[config.mk]
export PLATFORM = asap7
export DESIGN_NAME = seg_scan_display
export DESIGN_NICKNAME = d
export VERILOG_FILES = /design/src/rtl/seg_pkg.sv /design/src/rtl/seg_bin2bcd_seq.sv /design/src/rtl/seg_scan_display.sv
export SDC_FILE = /design/constraint.sdc
export NUM_CORES = 1
export LEC_CHECK = 0
export BUFFER_PORTS_ARGS = -buffer_cell BUFx2_ASAP7_75t_R
export CAP_MARGIN = 25
export CORE_MARGIN = 0.75
export CORE_UTILIZATION = 56
export CORNER = TC
export CTS_BUF_LIST = BUFx16f_ASAP7_75t_R
export DETAILED_ROUTE_END_ITERATION = 10
export PLACE_DENSITY = 0.81
export SLEW_MARGIN = 15
export SYNTH_ARGS = -nofsm -noshare
export SYNTH_HDL_FRONTEND = slang
export SYNTH_SLANG_ARGS = --single-unit
[constraint.sdc]
# times in ps, capacitances in fF
create_clock -name i_clk -period 475 [get_ports i_clk]
set_input_delay 95 -clock i_clk [delete_from_list [all_inputs] [get_ports i_clk]]
set_output_delay 95 -clock i_clk [all_outputs]
set_load 5 [all_outputs]
[src/rtl/seg_pkg.sv]
// Shared definitions for the multiplexed 7-segment display driver:
// digit code type, segment font and BCD digit-count helper.
package seg_pkg;

    // Digit codes held in the display register; 0-F map to hex glyphs.
    typedef enum logic [4:0] {
        CODE_0     = 5'd0,
        CODE_1     = 5'd1,
        CODE_2     = 5'd2,
        CODE_3     = 5'd3,
        CODE_4     = 5'd4,
        CODE_5     = 5'd5,
        CODE_6     = 5'd6,
        CODE_7     = 5'd7,
        CODE_8     = 5'd8,
        CODE_9     = 5'd9,
        CODE_A     = 5'd10,
        CODE_B     = 5'd11,
        CODE_C     = 5'd12,
        CODE_D     = 5'd13,
        CODE_E     = 5'd14,
        CODE_F     = 5'd15,
        CODE_DASH  = 5'd16,
        CODE_BLANK = 5'd17
    } digit_code_t;

    // Active-high glyphs, bit order {g,f,e,d,c,b,a}.
    localparam logic [6:0] FONT_0     = 7'h3F;
    localparam logic [6:0] FONT_1     = 7'h06;
    localparam logic [6:0] FONT_2     = 7'h5B;
    localparam logic [6:0] FONT_3     = 7'h4F;
    localparam logic [6:0] FONT_4     = 7'h66;
    localparam logic [6:0] FONT_5     = 7'h6D;
    localparam logic [6:0] FONT_6     = 7'h7D;
    localparam logic [6:0] FONT_7     = 7'h07;
    localparam logic [6:0] FONT_8     = 7'h7F;
    localparam logic [6:0] FONT_9     = 7'h6F;
    localparam logic [6:0] FONT_A     = 7'h77;
    localparam logic [6:0] FONT_B     = 7'h7C;
    localparam logic [6:0] FONT_C     = 7'h39;
    localparam logic [6:0] FONT_D     = 7'h5E;
    localparam logic [6:0] FONT_E     = 7'h79;
    localparam logic [6:0] FONT_F     = 7'h71;
    localparam logic [6:0] FONT_DASH  = 7'h40;
    localparam logic [6:0] FONT_BLANK = 7'h00;

    function automatic logic [6:0] seg_font(input digit_code_t code);
        logic [6:0] f;
        case (code)
            CODE_0:    f = FONT_0;
            CODE_1:    f = FONT_1;
            CODE_2:    f = FONT_2;
            CODE_3:    f = FONT_3;
            CODE_4:    f = FONT_4;
            CODE_5:    f = FONT_5;
            CODE_6:    f = FONT_6;
            CODE_7:    f = FONT_7;
            CODE_8:    f = FONT_8;
            CODE_9:    f = FONT_9;
            CODE_A:    f = FONT_A;
            CODE_B:    f = FONT_B;
            CODE_C:    f = FONT_C;
            CODE_D:    f = FONT_D;
            CODE_E:    f = FONT_E;
            CODE_F:    f = FONT_F;
            CODE_DASH: f = FONT_DASH;
            default:   f = FONT_BLANK;
        endcase
        return f;
    endfunction

    // Number of BCD digits needed to hold any value of width w.
    function automatic int unsigned seg_nbcd(input int unsigned w);
        return (w * 301) / 1000 + 1;
    endfunction

endpackage

[src/rtl/seg_bin2bcd_seq.sv]
// Sequential double-dabble binary-to-BCD converter, one add-3/shift step
// per cycle. o_busy is high for exactly VAL_W cycles after i_start;
// o_done pulses in the following cycle with o_bcd holding the result.
module seg_bin2bcd_seq
    import seg_pkg::*;
#(
    parameter int unsigned VAL_W = 32,
    parameter int unsigned NBCD  = seg_nbcd(VAL_W)
) (
    input  logic                i_clk,
    input  logic                i_rst_n,
    input  logic                i_start,
    input  logic [VAL_W-1:0]    i_bin,
    output logic                o_busy,
    output logic                o_done,
    output logic [4*NBCD-1:0]   o_bcd
);

    localparam int unsigned CW = $clog2(VAL_W);

    typedef enum logic {
        ST_IDLE,
        ST_BUSY
    } state_t;

    state_t              r_state;
    logic [CW-1:0]       r_cnt;
    logic [VAL_W-1:0]    r_shift;
    logic [4*NBCD-1:0]   r_bcd;
    logic                r_busy;
    logic                r_done;
    logic [4*NBCD-1:0]   w_adj;
    logic [4*NBCD:0]     w_step;

    // Add 3 to every BCD digit >= 5, then shift in the next binary bit.
    always_comb begin
        w_adj = '0;
        for (int unsigned i = 0; i < NBCD; i++) begin
            if (r_bcd[4*i +: 4] >= 4'd5) begin
                w_adj[4*i +: 4] = r_bcd[4*i +: 4] + 4'd3;
            end else begin
                w_adj[4*i +: 4] = r_bcd[4*i +: 4];
            end
        end
        w_step = {w_adj, r_shift[VAL_W-1]};
    end

    // Conversion FSM with registered busy/done outputs.
    always_ff @(posedge i_clk or negedge i_rst_n) begin
        if (!i_rst_n) begin
            r_state <= ST_IDLE;
            r_cnt   <= '0;
            r_shift <= '0;
            r_bcd   <= '0;
            r_busy  <= 1'b0;
            r_done  <= 1'b0;
        end else begin
            r_done <= 1'b0;
            case (r_state)
                ST_IDLE: begin
                    if (i_start) begin
                        r_shift <= i_bin;
                        r_bcd   <= '0;
                        r_cnt   <= '0;
                        r_busy  <= 1'b1;
                        r_state <= ST_BUSY;
                    end
                end
                ST_BUSY: begin
                    r_shift <= r_shift << 1;
                    r_bcd   <= w_step[4*NBCD-1:0];
                    r_cnt   <= r_cnt + 1'b1;
                    if (r_cnt == CW'(VAL_W - 1)) begin
                        r_busy  <= 1'b0;
                        r_done  <= 1'b1;
                        r_state <= ST_IDLE;
                    end
                end
                default: r_state <= ST_IDLE;
            endcase
        end
    end

    assign o_busy = r_busy;
    assign o_done = r_done;
    assign o_bcd  = r_bcd;

endmodule

[src/rtl/seg_scan_display.sv]
// Multiplexed 7-segment display driver: captures a value in hex or decimal,
// holds it in a display register and scans DIGITS select lines with
// ghost-blanking gaps. Optional build macro LZ_BLANK_EN enables
// leading-zero blanking in decimal mode.
module seg_scan_display
    import seg_pkg::*;
#(
    parameter int unsigned DIGITS      = 8,
    parameter int unsigned VAL_W       = 32,
    parameter int unsigned SCAN_DIV    = 50000,
    parameter int unsigned BLANK_CYC   = 2,
    parameter int unsigned SEG_ACT_LOW = 1,
    parameter int unsigned SEL_ACT_LOW = 1
) (
    input  logic              i_clk,
    input  logic              i_rst_n,
    input  logic [VAL_W-1:0]  i_value,
    input  logic              i_load,
    input  logic              i_hex,
    input  logic [DIGITS-1:0] i_dp,
    output logic              o_busy,
    output logic [6:0]        o_num,
    output logic              o_dp,
    output logic [DIGITS-1:0] o_sel
);

    localparam int unsigned NBCD  = seg_nbcd(VAL_W);
    localparam int unsigned IDX_W = (DIGITS > 1) ? $clog2(DIGITS) : 1;
    localparam int unsigned PS_W  = $clog2(SCAN_DIV);

    localparam logic [6:0]        SEG_OFF = (SEG_ACT_LOW != 0) ? 7'h7F : 7'h00;
    localparam logic              DP_OFF  = (SEG_ACT_LOW != 0);
    localparam logic [DIGITS-1:0] SEL_OFF = (SEL_ACT_LOW != 0) ? '1 : '0;
    localparam logic [DIGITS-1:0] SEL_ONE = 1;

    // Load / pending state
    logic                r_pend_vld;
    logic [VAL_W-1:0]    r_pend_value;
    logic                r_pend_hex;
    logic [DIGITS-1:0]   r_pend_dp;
    logic [DIGITS-1:0]   r_cv_dp;

    // Display register
    digit_code_t         r_disp [DIGITS];
    logic [DIGITS-1:0]   r_disp_dp;

    // Scan and output registers
    logic [PS_W-1:0]     r_presc;
    logic [IDX_W-1:0]    r_idx;
    logic [DIGITS-1:0]   r_sel;
    logic [6:0]          r_num;
    logic                r_dp;

    logic                w_cv_busy;
    logic                w_cv_done;
    logic [4*NBCD-1:0]   w_cv_bcd;
    logic [VAL_W-1:0]    w_src_value;
    logic                w_src_hex;
    logic [DIGITS-1:0]   w_src_dp;
    logic                w_accept;
    logic                w_to_pend;
    logic [4*DIGITS-1:0] w_hex;
    logic [4*DIGITS-1:0] w_bcd_low;
    logic                w_ovf;
    digit_code_t         w_hex_code [DIGITS];
    digit_code_t         w_dec_raw  [DIGITS];
    digit_code_t         w_dec_code [DIGITS];
    logic [PS_W-1:0]     w_presc_nxt;
    logic [IDX_W-1:0]    w_idx_nxt;

    // A waiting pending load takes the place of i_load once the converter is idle.
    assign w_src_value = r_pend_vld ? r_pend_value : i_value;
    assign w_src_hex   = r_pend_vld ? r_pend_hex   : i_hex;
    assign w_src_dp    = r_pend_vld ? r_pend_dp    : i_dp;
    assign w_accept    = !w_cv_busy && (r_pend_vld || i_load);
    assign w_to_pend   = i_load && (w_cv_busy || r_pend_vld);

    seg_bin2bcd_seq #(
        .VAL_W (VAL_W),
        .NBCD  (NBCD)
    ) u_bin2bcd (
        .i_clk   (i_clk),
        .i_rst_n (i_rst_n),
        .i_start (w_accept && !w_src_hex),
        .i_bin   (w_src_value),
        .o_busy  (w_cv_busy),
        .o_done  (w_cv_done),
        .o_bcd   (w_cv_bcd)
    );

    if (VAL_W >= 4*DIGITS) begin : g_hex_trunc
        assign w_hex = w_src_value[4*DIGITS-1:0];
    end else begin : g_hex_ext
        assign w_hex = {{(4*DIGITS-VAL_W){1'b0}}, w_src_value};
    end

    if (NBCD > DIGITS) begin : g_bcd_ovf
        assign w_bcd_low = w_cv_bcd[4*DIGITS-1:0];
        assign w_ovf     = |w_cv_bcd[4*NBCD-1:4*DIGITS];
    end else if (NBCD == DIGITS) begin : g_bcd_exact
        assign w_bcd_low = w_cv_bcd;
        assign w_ovf     = 1'b0;
    end else begin : g_bcd_ext
        assign w_bcd_low = {{(4*(DIGITS-NBCD)){1'b0}}, w_cv_bcd};
        assign w_ovf     = 1'b0;
    end

    // Digit codes for a hex load and for a finished decimal conversion.
    always_comb begin
        for (int unsigned i = 0; i < DIGITS; i++) begin
            w_hex_code[i] = digit_code_t'({1'b0, w_hex[4*i +: 4]});
            w_dec_raw[i]  = w_ovf ? CODE_DASH
                                  : digit_code_t'({1'b0, w_bcd_low[4*i +: 4]});
        end
    end

    // Leading-zero blanking, walking from the leftmost digit down.
    always_comb begin
`ifdef LZ_BLANK_EN
        logic        v_keep;
        int unsigned v_i;
        v_keep = 1'b0;
        v_i    = 0;
        for (int unsigned k = 0; k < DIGITS; k++) begin
            v_i = DIGITS - 1 - k;
            v_keep = v_keep || (w_dec_raw[v_i] != CODE_0) || r_cv_dp[v_i] || (v_i == 0);
            w_dec_code[v_i] = v_keep ? w_dec_raw[v_i] : CODE_BLANK;
        end
`else
        for (int unsigned i = 0; i < DIGITS; i++) begin
            w_dec_code[i] = w_dec_raw[i];
        end
`endif
    end

    // Load acceptance, pending slot and atomic display register update.
    // A hex accept in the completion cycle is the later load, so it is written last.
    always_ff @(posedge i_clk or negedge i_rst_n) begin
        if (!i_rst_n) begin
            r_pend_vld   <= 1'b0;
            r_pend_value <= '0;
            r_pend_hex   <= 1'b0;
            r_pend_dp    <= '0;
            r_cv_dp      <= '0;
            r_disp_dp    <= '0;
            for (int unsigned i = 0; i < DIGITS; i++) begin
                r_disp[i] <= CODE_0;
            end
        end else begin
            if (w_cv_done) begin
                r_disp_dp <= r_cv_dp;
                for (int unsigned i = 0; i < DIGITS; i++) begin
                    r_disp[i] <= w_dec_code[i];
                end
            end
            if (w_accept) begin
                if (w_src_hex) begin
                    r_disp_dp <= w_src_dp;
                    for (int unsigned i = 0; i < DIGITS; i++) begin
                        r_disp[i] <= w_hex_code[i];
                    end
                end else begin
                    r_cv_dp <= w_src_dp;
                end
            end
            if (w_to_pend) begin
                r_pend_vld   <= 1'b1;
                r_pend_value <= i_value;
                r_pend_hex   <= i_hex;
                r_pend_dp    <= i_dp;
            end else if (w_accept && r_pend_vld) begin
                r_pend_vld <= 1'b0;
            end
        end
    end

    // Next prescaler / digit index.
    always_comb begin
        w_presc_nxt = r_presc + 1'b1;
        w_idx_nxt   = r_idx;
        if (r_presc == PS_W'(SCAN_DIV - 1)) begin
            w_presc_nxt = '0;
            w_idx_nxt   = (r_idx == IDX_W'(DIGITS - 1)) ? '0 : r_idx + 1'b1;
        end
    end

    // Scan counters and outputs; outputs are derived from the next counter
    // values so select and segments always change on the same edge.
    always_ff @(posedge i_clk or negedge i_rst_n) begin
        if (!i_rst_n) begin
            r_presc <= '0;
            r_idx   <= '0;
            r_sel   <= SEL_OFF;
            r_num   <= SEG_OFF;
            r_dp    <= DP_OFF;
        end else begin
            r_presc <= w_presc_nxt;
            r_idx   <= w_idx_nxt;
            r_num   <= seg_font(r_disp[w_idx_nxt]) ^ SEG_OFF;
            r_dp    <= r_disp_dp[w_idx_nxt] ^ DP_OFF;
            if (w_presc_nxt < PS_W'(BLANK_CYC)) begin
                r_sel <= SEL_OFF;
            end else begin
                r_sel <= SEL_OFF ^ (SEL_ONE << w_idx_nxt);
            end
        end
    end

    assign o_busy = w_cv_busy;
    assign o_num  = r_num;
    assign o_dp   = r_dp;
    assign o_sel  = r_sel;

endmodule

# ---- After elaboration in Yosys (flattened, before gate mapping)
# Memories as Yosys holds them, arrays and structs flattened.
# Index checks and enable logic that the tools add are counted.
dict set report word_totals {
  regBits 213
  romBits 224
  input_bits 44
  output_inout_bits 17
  elab_cells 128
  n_memories 1
}
dict set report classes {
  add_sub_neg 13
  n_lt_le_gt_ge 13
  eq_ne 5
  n_shift 1
  n_mux 52
  n_bitwise 6
  reduce_logical 12
}
# name words word_bits rd rd_clocked_by_memory_dff write_ports line
set mem_list {}
lappend mem_list {{(no name shown)} 32 7 1 0 0 seg_pkg.sv:49} ;# case (code)
# operator n
set op_table {}
lappend op_table {{40-bit two-way mux} 4}
lappend op_table {{40-bit one-hot mux with 2 select lines} 1}
lappend op_table {{32-bit two-way mux} 2}
lappend op_table {{32-bit one-hot mux with 2 select lines} 1}
lappend op_table {{5-bit two-way mux} 11}
lappend op_table {{4-bit by 3-bit >= comparator with 1-bit output, second input constant} 10}
lappend op_table {{8-bit two-way mux} 5}
lappend op_table {{4-bit by 2-bit adder with 4-bit output, second input constant} 9}
lappend op_table {{4-bit two-way mux} 9}
lappend op_table {{16-bit by 1-bit adder with 16-bit output, second input constant} 1}
lappend op_table {{16-bit == test, second input constant} 1}
lappend op_table {{16-bit by 2-bit < comparator with 1-bit output, second input constant} 1}
lappend op_table {{16-bit two-way mux} 1}
lappend op_table {{5-bit binary-select mux with 3-bit select} 1}
lappend op_table {{1-bit two-way mux} 10}
lappend op_table {{5-bit one-hot mux with 2 select lines} 1}
lappend op_table {{3-bit two-way mux} 3}
lappend op_table {{8-bit inverter} 1}
lappend op_table {{8-bit OR reduction} 1}
lappend op_table {{1-bit by 3-bit << shifter with 8-bit output, first input constant} 1}
lappend op_table {{7-bit inverter} 1}
lappend op_table {{5-bit by 1-bit adder with 5-bit output, second input constant} 1}
lappend op_table {{5-bit == test, second input constant} 1}
lappend op_table {{4-bit >= comparator, second input constant} 1}
lappend op_table {{15 further kinds} 24}

# ---- Longest topological paths before layout
# Gate-level depths: netlist (run 1).
# An unclocked memory read counts as a cell.
dict set report logic_depth {
  ltp_word 9
  depth_mapped 12
  depth_no_buf 10
}

# ---- Cells and area by module
# A second synthesis (run 1) with hierarchy kept.
dict set report unflattened {
  hier_cells 1309
  hier_area_um2 182.600
}
# module instances cells_each area_each_um2 seq_area_each_um2
set modules_own_cells {}
lappend modules_own_cells {seg_scan_display 1 848 117.456 50.418}
lappend modules_own_cells {seg_bin2bcd_seq 1 461 65.143 30.326}

# ---- Worst setup path after synthesis (run 1)
# Ideal clock, no wire load.
dict set report synth_timing {
  kind {reg2reg}
  from {register r_presc[0]}
  to {register r_num[6], in the netlist o_num[6]}
  setup_time_ps 20.0
  t_arrival_ps 447.6
  required_time_ps 455.0
  setup_slack_ps 7.4
  stages_incl_launch_ff 12
  n_path_buf 2
  period_less_slack_ps 467.6
  path_cell_list {DFFASRHQNx1 > OR4x1 > OR5x1 > OA31x2 > OR3x1 > BUFx3 > OA221x2 > AO32x1 > BUFx3 > NAND2x1 > OA22x2 > OA211x2}
}
dict set report synth_between {
  elab_chain_len 8
}
# item line
set synth_lines {}
lappend synth_lines {{start, declared} seg_scan_display.sv:48} ;# logic [PS_W-1:0] r_presc;
lappend synth_lines {{start signal, assigned} seg_scan_display.sv:197} ;# r_presc <= w_presc_nxt;
lappend synth_lines {{16-bit == test} seg_scan_display.sv:181} ;# if (r_presc == PS_W'(SCAN_DIV - 1)) begin
lappend synth_lines {{3-bit two-way mux} seg_scan_display.sv:181}
lappend synth_lines {{3-bit inverter with 4-bit output (not written as such)} seg_scan_display.sv:199} ;# r_num <= seg_font(r_disp[w_idx_nxt]) ^ SEG_OFF;
lappend synth_lines {{5-bit binary-select mux with 3-bit select} seg_scan_display.sv:199}
lappend synth_lines {{5-bit two-way mux (not written as such) (2 in series)} seg_scan_display.sv:199}
lappend synth_lines {{memory read 32 x 7 bit} --}
lappend synth_lines {{7-bit inverter (no line)} --}
lappend synth_lines {{end signal, assigned} seg_scan_display.sv:199}
lappend synth_lines {{end, declared} seg_scan_display.sv:51} ;# logic [6:0] r_num;
# Every way passes these cells. The select of a mux whose other input is x is not followed.
# A chain may end at the register's enable or synchronous reset.

# ---- Final worst setup path (run 1)
dict set report layout_timing {
  from {register r_presc[2]}
  to {register r_sel[4], in the netlist o_sel[4]}
}
dict set report layout_between {
  word_cells_on_any_way 8
  classes_between {1 x add/sub; 1 x order compare; 1 x eq/ne; 1 x shift; 3 x mux; 1 x bitwise}
}
# item line
set layout_rtl {}
lappend layout_rtl {{16-bit by 1-bit adder with 16-bit output / 16-bit == test (equally long branches)} {seg_scan_display.sv:179, seg_scan_display.sv:181}}
lappend layout_rtl {{16-bit two-way mux (*)} seg_scan_display.sv:181}
lappend layout_rtl {{named net w_presc_nxt[13]} seg_scan_display.sv:68} ;# logic [PS_W-1:0] w_presc_nxt;
lappend layout_rtl {{16-bit by 2-bit < comparator with 1-bit output (*)} seg_scan_display.sv:201} ;# if (w_presc_nxt < PS_W'(BLANK_CYC)) begin
lappend layout_rtl {{8-bit two-way mux (*)} seg_scan_display.sv:201}
lappend layout_rtl {{end signal, assigned} seg_scan_display.sv:204} ;# r_sel <= SEL_OFF ^ (SEL_ONE << w_idx_nxt);
lappend layout_rtl {{end, declared} seg_scan_display.sv:50} ;# logic [DIGITS-1:0] r_sel;
# The timed path passes the listed nets; every way through them passes the cells marked *.

==> results of run 1 <==
[routing by layer]
metal / vias up / track usage (%) / share of wire, %
M1: 4397 / - / -
M2: 6699 / 26.92 / 36
M3: 841 / 21.60 / 50
M4: 59 / 1.865 / 11
M5: 0 / 2.049 / 2.6
M6: 0 / 0 / 0
M7: - / 0 / 0
[report_power, final]
part	leakage (nW)	switching, W	internal, W
clock	8.53	0.000198	0.000227
combinational	85.5	0.000504	0.000546
sequential	35.9	0.000202	0.000724
total	130	0.000904	0.00150
[cell type report]
class	instances	area, sq um	share of cell area (%)
Multi-Input combinational cell	805	80.73	41.94
Tie cell	213	9.317	4.841
Timing Repair Buffer	96	7.829	4.068
Inverter	97	4.345	2.257
Sequential cell	213	80.74	41.95
Tap cell	128	3.732	1.939
Clock buffer	15	4.811	2.500
Clock inverter	9	0.9623	0.5000
[worst max-delay path, delay by kind of cell (launching register included)]
family        cells  cell delay [ps]
flops             1               73
xor+xnor          1               27
buf+inv           1               25
simple gates      8              318
[synth_stat cells]
library cell | n | area, sq um
DFFASRHQNx1 | 213 | 80.74
AO21x1 | 195 | 17.06
NOR2x1 | 136 | 11.90
INVx1 | 94 | 4.112
BUFx2 | 84 | 6.124
OA21x2 | 74 | 7.552
OR3x1 | 72 | 6.299
NAND2x1 | 69 | 6.036
OA211x2 | 61 | 7.115
AND2x2 | 28 | 2.449
OAI21x1 | 25 | 2.916
AND3x1 | 18 | 1.575
AOI21x1 | 18 | 2.100
XNOR2x2 | 18 | 2.887
OR4x1 | 15 | 1.531
AO32x1 | 10 | 1.166
AO211x2 | 8 | 1.866
AND4x1 | 7 | 0.7144
OAI22x1 | 7 | 1.021
BUFx3 | 6 | 0.5249
OA221x2 | 6 | 1.400
OR4x2 | 6 | 0.6998
AO221x1 | 4 | 0.5832
OR2x2 | 4 | 0.3499
XOR2x2 | 4 | 0.6415
AND5x1 | 3 | 0.3499
OA22x2 | 3 | 0.4374
OR3x2 | 3 | 0.3062
OR5x1 | 3 | 0.3499
AOI22x1 | 2 | 0.2916
INVx2 | 2 | 0.1166
AO22x2 | 1 | 0.1458
INVx3 | 1 | 0.07290
MAJx2 | 1 | 0.1312
NOR3x1 | 1 | 0.1604
NOR3x2 | 1 | 0.2916
OA31x2 | 1 | 0.2187
TIEHIx1 | 1 | 0.04374
XNOR2x1 | 1 | 0.1750
[stage by stage]
| step | instance area, sq um | hold slack [ps] | setup slack (ps) |
|---|---|---|---|
| after CTS | 192.3 | 31.03 | 3.063 |
| after global placement | 186.5 | 56.74 | 18.72 |
| after floorplan | 181.7 | 54.70 | 7.356 |
| after detailed placement | 186.5 | 57.13 | 8.367 |
| final | 192.5 | 30.90 | 7.961 |
| after global routing | 192.5 | 32.18 | 2.294 |
[what timing repair did]
item / in CTS / in global routing
resized for setup: 0 / 3
endpoints found under the setup margin: 0 / 2
setup buffers: 0 / 2
[worst paths after layout]
kind / end / slack, ps
max: o_sel[4] / 8
min: u_bin2bcd.o_bcd[27] / 31
max in group asynchronous: o_num[0] / 306
min in group i_clk: r_pend_value[21] / 48
max reg2reg: o_sel[4] / 8
min reg2reg: u_bin2bcd.r_shift[4] / 56
[flip-flops by register name, indices dropped and copies added (netlist names)]
signal             count
u_bin2bcd.o_bcd       40
u_bin2bcd.r_shift     32
u_bin2bcd.o_done       1
o_dp                   1
r_presc               16
u_bin2bcd.r_state      1
o_num                  7
r_disp_dp              8
r_pend_dp              8
o_sel                  8
r_pend_hex             1
r_disp                40
r_pend_vld             1
u_bin2bcd.o_busy       1
r_pend_value          32
u_bin2bcd.r_cnt        5
r_idx                  3
r_cv_dp                8
[logic make-up after synthesis]
logic type      after synthesis
compound gates              415
other cells                   1
fa+ha+maj                     1
flops                       213
buf+inv                     187
xor+xnor                     23
simple gates                366
==> metrics.txt, run 1 <==
final cell utilization of the core=63.66%; M4 routed WL=364 um; largest net degree at the start of global routing=91; leakage=129.9 nW; Final Power=0.002401 W; synthesized flop and latch total=213; hold_buf cts=0; M3 wire len=1622 um; largest fanout on the critical path=8; Crit path largest cell delay=73 ps; CP max stage cell=DFFASRHQNx1; worst r2r path cells=10; most frequent cells in the layout=213 x DFFASRHQNx1, 213 x TIEHIx1, 195 x AO21x1, 136 x NOR2x1, 93 x INVx1; Slew @ Worst Pin=248.1 ps; post-route ant nets=0; PD cells=12,470 nW/um^2; DP Wirelength=2276 um; YS warnings=1; Initial Util=57.04%; Routed WL=3233 um; H-Tree Level Count=1; XOR/XNOR Fraction of Synth Area=2.147%; critical path arrival=514 ps; register area share after synthesis=46.82%; Via density=7.612; Clk Latency, worst-skew pair=68 ps; syn avg cell area=0.1430 sq um; DR vias=12,000; die area=362.8 sq um; Root Buffer=BUFx16f; first-pass GRT wire length=5162 um; fmax=2141 MHz; Cells after Synth=1,206; PortBufs=60; Slew Viols, Final=0; synth unique cells=39; endpoints failing setup=0; synthesized area=172.5 sq um; Num CTS Buffers=14; skew final=6.663 ps; post-synthesis adder-cell area fraction=0.07609%; Required @ worst endpoint=522 ps; outcome=complete, no violations; Max IR drop VDD=4.454 mV; fillers=1,492; RR Startpoint=r_presc[2]; Max Root-Sink Buffers=3; CP dominant cell by count=OR4x1; Max Cap Violations=0; Boundary Pins=61; critical path type=flip-flop to flip-flop; CTS tree=built; crit path launch type=flip-flop; crit path from=r_presc[2]; Die Wd=19.05 um; drt pass-1 iters=4; Final TNS setup=0 ps; Clock transition at path regs=16 ps; Die Y=19.05 um; GRT Total Usage=10.69%; share of layout cells above drive strength 1=23.76%; CTS sink count=213; Non-Filler Instances=1,576; placed cell count=1,550; Hold/Removal Path Class=input pin to async pin; Routability Congestion=0.5673; core area=302.3 sq um; Congestion Overflow GR=0; DRC Markers=0; Layout area overhead=11.61%; Hold Violations, Final=0; DR WL/cell=2.051 um; RSZ-0062 raised after global routing=no; number of global-route vias before repair=10,470; nets@finish=1,484; largest family of logic cells by synthesized area=compound AO/OA/AOI/OAI gates; Slew HR=22.46%; Site Rows=64; critical path cell sequence=OR4x1, BUFx3, OR5x1, OR4x1, OR3x2, XNOR2x1, OR4x1, OR3x1, NOR3x2, OR4x2; Antenna Cells=0; M2 Routed Length=1161 um; compound-gate portion of the synthesized area=25.44%; Simple-Gate Fraction of Synth Area=19.14%; CP endpoint kind=flip-flop; drt initial violations=423; crit path time final=467.0 ps; Tcrit/Tclk final=98.32%
Note: power is estimated with default switching activity, not from simulation.
==> inputs of run 2 (changes only) <==
--- a/config.mk
+++ b/config.mk
@@ -16,4 +16,7 @@
 export SLEW_MARGIN = 15
 export SYNTH_ARGS = -nofsm -noshare
 export SYNTH_HDL_FRONTEND = slang
+export SYNTH_HIERARCHICAL = 1
+export SYNTH_MINIMUM_KEEP_SIZE = 0
 export SYNTH_SLANG_ARGS = --single-unit
+export TNS_END_PERCENT = 100
==> run 2 against run 1 <==
Wire length rose by 9.0%. Core utilization fell by 1.1 points. Fmax rose by 1.3%. Via count rose by 7.8%. Cell area rose by 4.5%. Cell count rose by 6.0%. Combinational power fell by 93%. Hold slack got worse by 12 ps. Total power fell by 66%. First-iteration DRC count rose by 21%. Die area rose by 5.4%. Critical path type unchanged. Global-route usage rose by 0.21 points.
==> metrics.txt, run 2 <==
asr flop ratio synth=100.0% (unchanged); CTS sink count=213 (unchanged); fmax=2169 MHz (+1.3%); largest net degree at the start of global routing=82 (-9.9%); DR WL/cell=2.110 um (+2.8%); synth unique cells=42 (+7.7%); worst r2r path cells=9 (-1); PD cells=4072 nW/um^2 (-67%); Non-Filler Instances=1,671 (+6.0%); YS warnings=33 (+32); M4 GRT Util=2.086% (+0.22 points); post-route ant nets=0 (unchanged); die area=382.5 sq um (+5.4%); compound-gate portion of the synthesized area=25.61% (+0.18 points); hold_ws=18.59 ps (-12.30 ps); Site Rows=66 (+3.1%); final cell utilization of the core=62.57% (-1.1 points); Crit path largest cell delay=85 ps (+12 ps); PortBufs=60 (unchanged); Cells after Synth=1,309 (+8.5%); CP Depth=9 (-1); DRC Markers=0 (unchanged); first-pass GRT wire length=5631 um (+9.1%); critical path arrival=508 ps (-6 ps); Final Power=0.0008189 W (-66%); syn avg cell area=0.1395 sq um (-2.4%); Congestion Overflow GR=0 (unchanged); Crit path buffers/inverters=1 (unchanged); crit path time final=461.1 ps (-5.898 ps); Antenna Cells=0 (unchanged); Routed WL=3525 um (+9.0%); nets@finish=1,577 (+6.3%); post-CTS setup buffers=0 (unchanged); post-synthesis adder-cell area fraction=0.1437% (+0.068 points); worst slack, placed=21.06 ps (+12.69 ps); Max Cap Violations=0 (unchanged); Slew @ Worst Pin=275.3 ps (+27.17 ps); most numerous cell in the Yosys netlist=DFFASRHQNx1; Clk Latency, worst-skew pair=67 ps (-2 ps); Synth area leaders=DFFASRHQNx1 44%, AO21x1 9.6%, NOR2x1 6.2%, OA211x2 4.5%, NAND2x1 4.0%; XOR/XNOR Fraction of Synth Area=1.852% (-0.30 points); Simple-Gate Fraction of Synth Area=21.61% (+2.5 points); share of layout cells above drive strength 1=24.76% (+1.0 points); Synth area leader=DFFASRHQNx1; grt M2 use=25.72% (-1.2 points); largest fanout on the critical path=8 (unchanged); Hold/Removal Path Class=input pin to async pin; register area share after synthesis=44.22% (-2.6 points); Routability Congestion=0.5915 (+4.3%); Root Buffer=BUFx16f; CP max stage cell=DFFASRHQNx1; M3 capacity usage during global routing=23.64% (+2.0 points); Worst Slack Setup Final=13.86 ps (+5.898 ps); synthesized flop and latch total=213 (unchanged); H-Tree Level Count=1 (unchanged); Layout area overhead=10.12%; Top FF cell, synth=DFFASRHQNx1; Boundary Pins=61 (unchanged); DR vias=12,940 (+7.8%); leakage=168.6 nW (+30%); Clock transition at path regs=16 ps (about the same); crit path launch type=flip-flop; Hold Violations, Final=0 (unchanged); CP endpoint kind=flip-flop; Die Y=19.56 um (+2.7%); critical path type=flip-flop to flip-flop; Slew Viols, Final=0 (unchanged); Via density=7.741 (+1.7%); GRT Total Usage=10.90% (+0.21 points); fillers=1,588 (+6.4%); drt pass-1 iters=6 (+2); Num CTS Buffers=13 (-1); critical path cell sequence=OR5x1, OR5x1, BUFx3, OR3x1, XOR2x2, OR5x1, NOR3x1, AND4x1, OR4x1; Max IR drop VDD=2.195 mV (-51%); Die Wd=19.56 um (+2.7%); Initial Util=56.81% (-0.23 points); skew final=6.213 ps (-0.4495 ps); synthesized area=182.6 sq um (+5.9%); CTS tree=built; DP Wirelength=2450 um (+7.7%); Synth top cells by count=213 x DFFASRHQNx1, 201 x AO21x1, 129 x NOR2x1, 99 x INVx1, 84 x NAND2x1; Slew HR=13.97% (-8.5 points); gr busiest metal=M2; CP dominant cell by count=OR5x1; share of the synthesized area in the top cell type=44.22% (-2.6 points); core area=321.4 sq um (+6.3%); Tcrit/Tclk final=97.08% (-1.2 points); most frequent cells in the layout=213 x DFFASRHQNx1, 213 x TIEHIx1, 201 x AO21x1, 129 x NOR2x1, 100 x INVx1; Max Root-Sink Buffers=3 (unchanged); placed cell count=1,650 (+6.5%); outcome=complete, no violations; drt initial violations=511 (+21%); endpoints failing setup=0 (unchanged); CP delay by family, top=simple AND/OR/NAND/NOR gates; number of global-route vias before repair=11,450 (+9.3%); Required @ worst endpoint=522 ps (about the same); largest family of logic cells by synthesized area=compound AO/OA/AOI/OAI gates
run 2: cell count changes after synthesis, sizes merged, moves of 7 or more:
cell / previous run / this run
OR2: 4 / 45
OR3: 75 / 46
AND3: 18 / 36
OR5: 3 / 20
AOI21: 18 / 34
NAND2: 69 / 84
OAI21: 25 / 11
AO32: 10 / 21
INV: 97 / 108
OA211: 61 / 70
AND2: 28 / 36
AOI211: 0 / 8
OA21: 74 / 67
run 2: cell type report:
type	count	area [sq um]	area share, %
timing repair buffer	90	7.596	3.778
tie	213	9.317	4.633
sequential	213	80.74	40.15
multi-input combinational	894	90.06	44.79
inverter	108	4.913	2.443
clock buffer	13	4.170	2.074
tap	132	3.849	1.914
clock inverter	8	0.4374	0.2175
run 2: metal layers:
layer / wire length (um) / vias up
M7: 0 / -
M6: 0 / 0
M5: 67 / 0
M4: 356 / 80
M3: 1869 / 903
M2: 1232 / 7189
M1: - / 4764
run 2: report_power, final:
part	total (W)	switching, W	internal (W)
Clock	0.000378	0.000184	0.000194
Sequential	0.000370	0.00000839	0.000362
Combinational	0.0000704	0.0000461	0.0000242
run 2: what timing repair did:
item,CTS,global route
endpoints found under the setup margin,0,1
hold buffers,0,0
gates resized for setup,0,2
run 2: cells by family (layout without fill, tap and decap cells):
kind of cell | count (synthesis) | in the layout
AO/OA/AOI/OAI | 439 | 439
adder cells (fa/ha/maj) | 2 | 2
flip-flops | 213 | 213
other | 2 | 213
XOR/XNOR | 21 | 21
buffers and inverters | 200 | 219
AND/OR/NAND/NOR | 432 | 432
run 2: final timing paths:
path	from	slack (ps)	to
hold reg to reg	u_bin2bcd/r_shift[17]	51	u_bin2bcd/r_shift[18]
min in group i_clk	i_value[25]	49	r_pend_value[25]
setup / recovery	r_presc[0]	14	o_sel[0]
max in group asynchronous	i_rst_n	299	o_num[1]
hold / removal	i_rst_n	19	r_pend_value[3]
setup reg to reg	r_presc[0]	14	o_sel[0]
run 2: through the flow:
step	area, sq um	TNS [ps]
2_1_floorplan	191.8	0
3_3_place_gp	196.3	0
3_5_place_dp	196.3	0
4_1_cts	200.9	0
5_1_grt	201.1	-0.3090
6_report	201.1	0
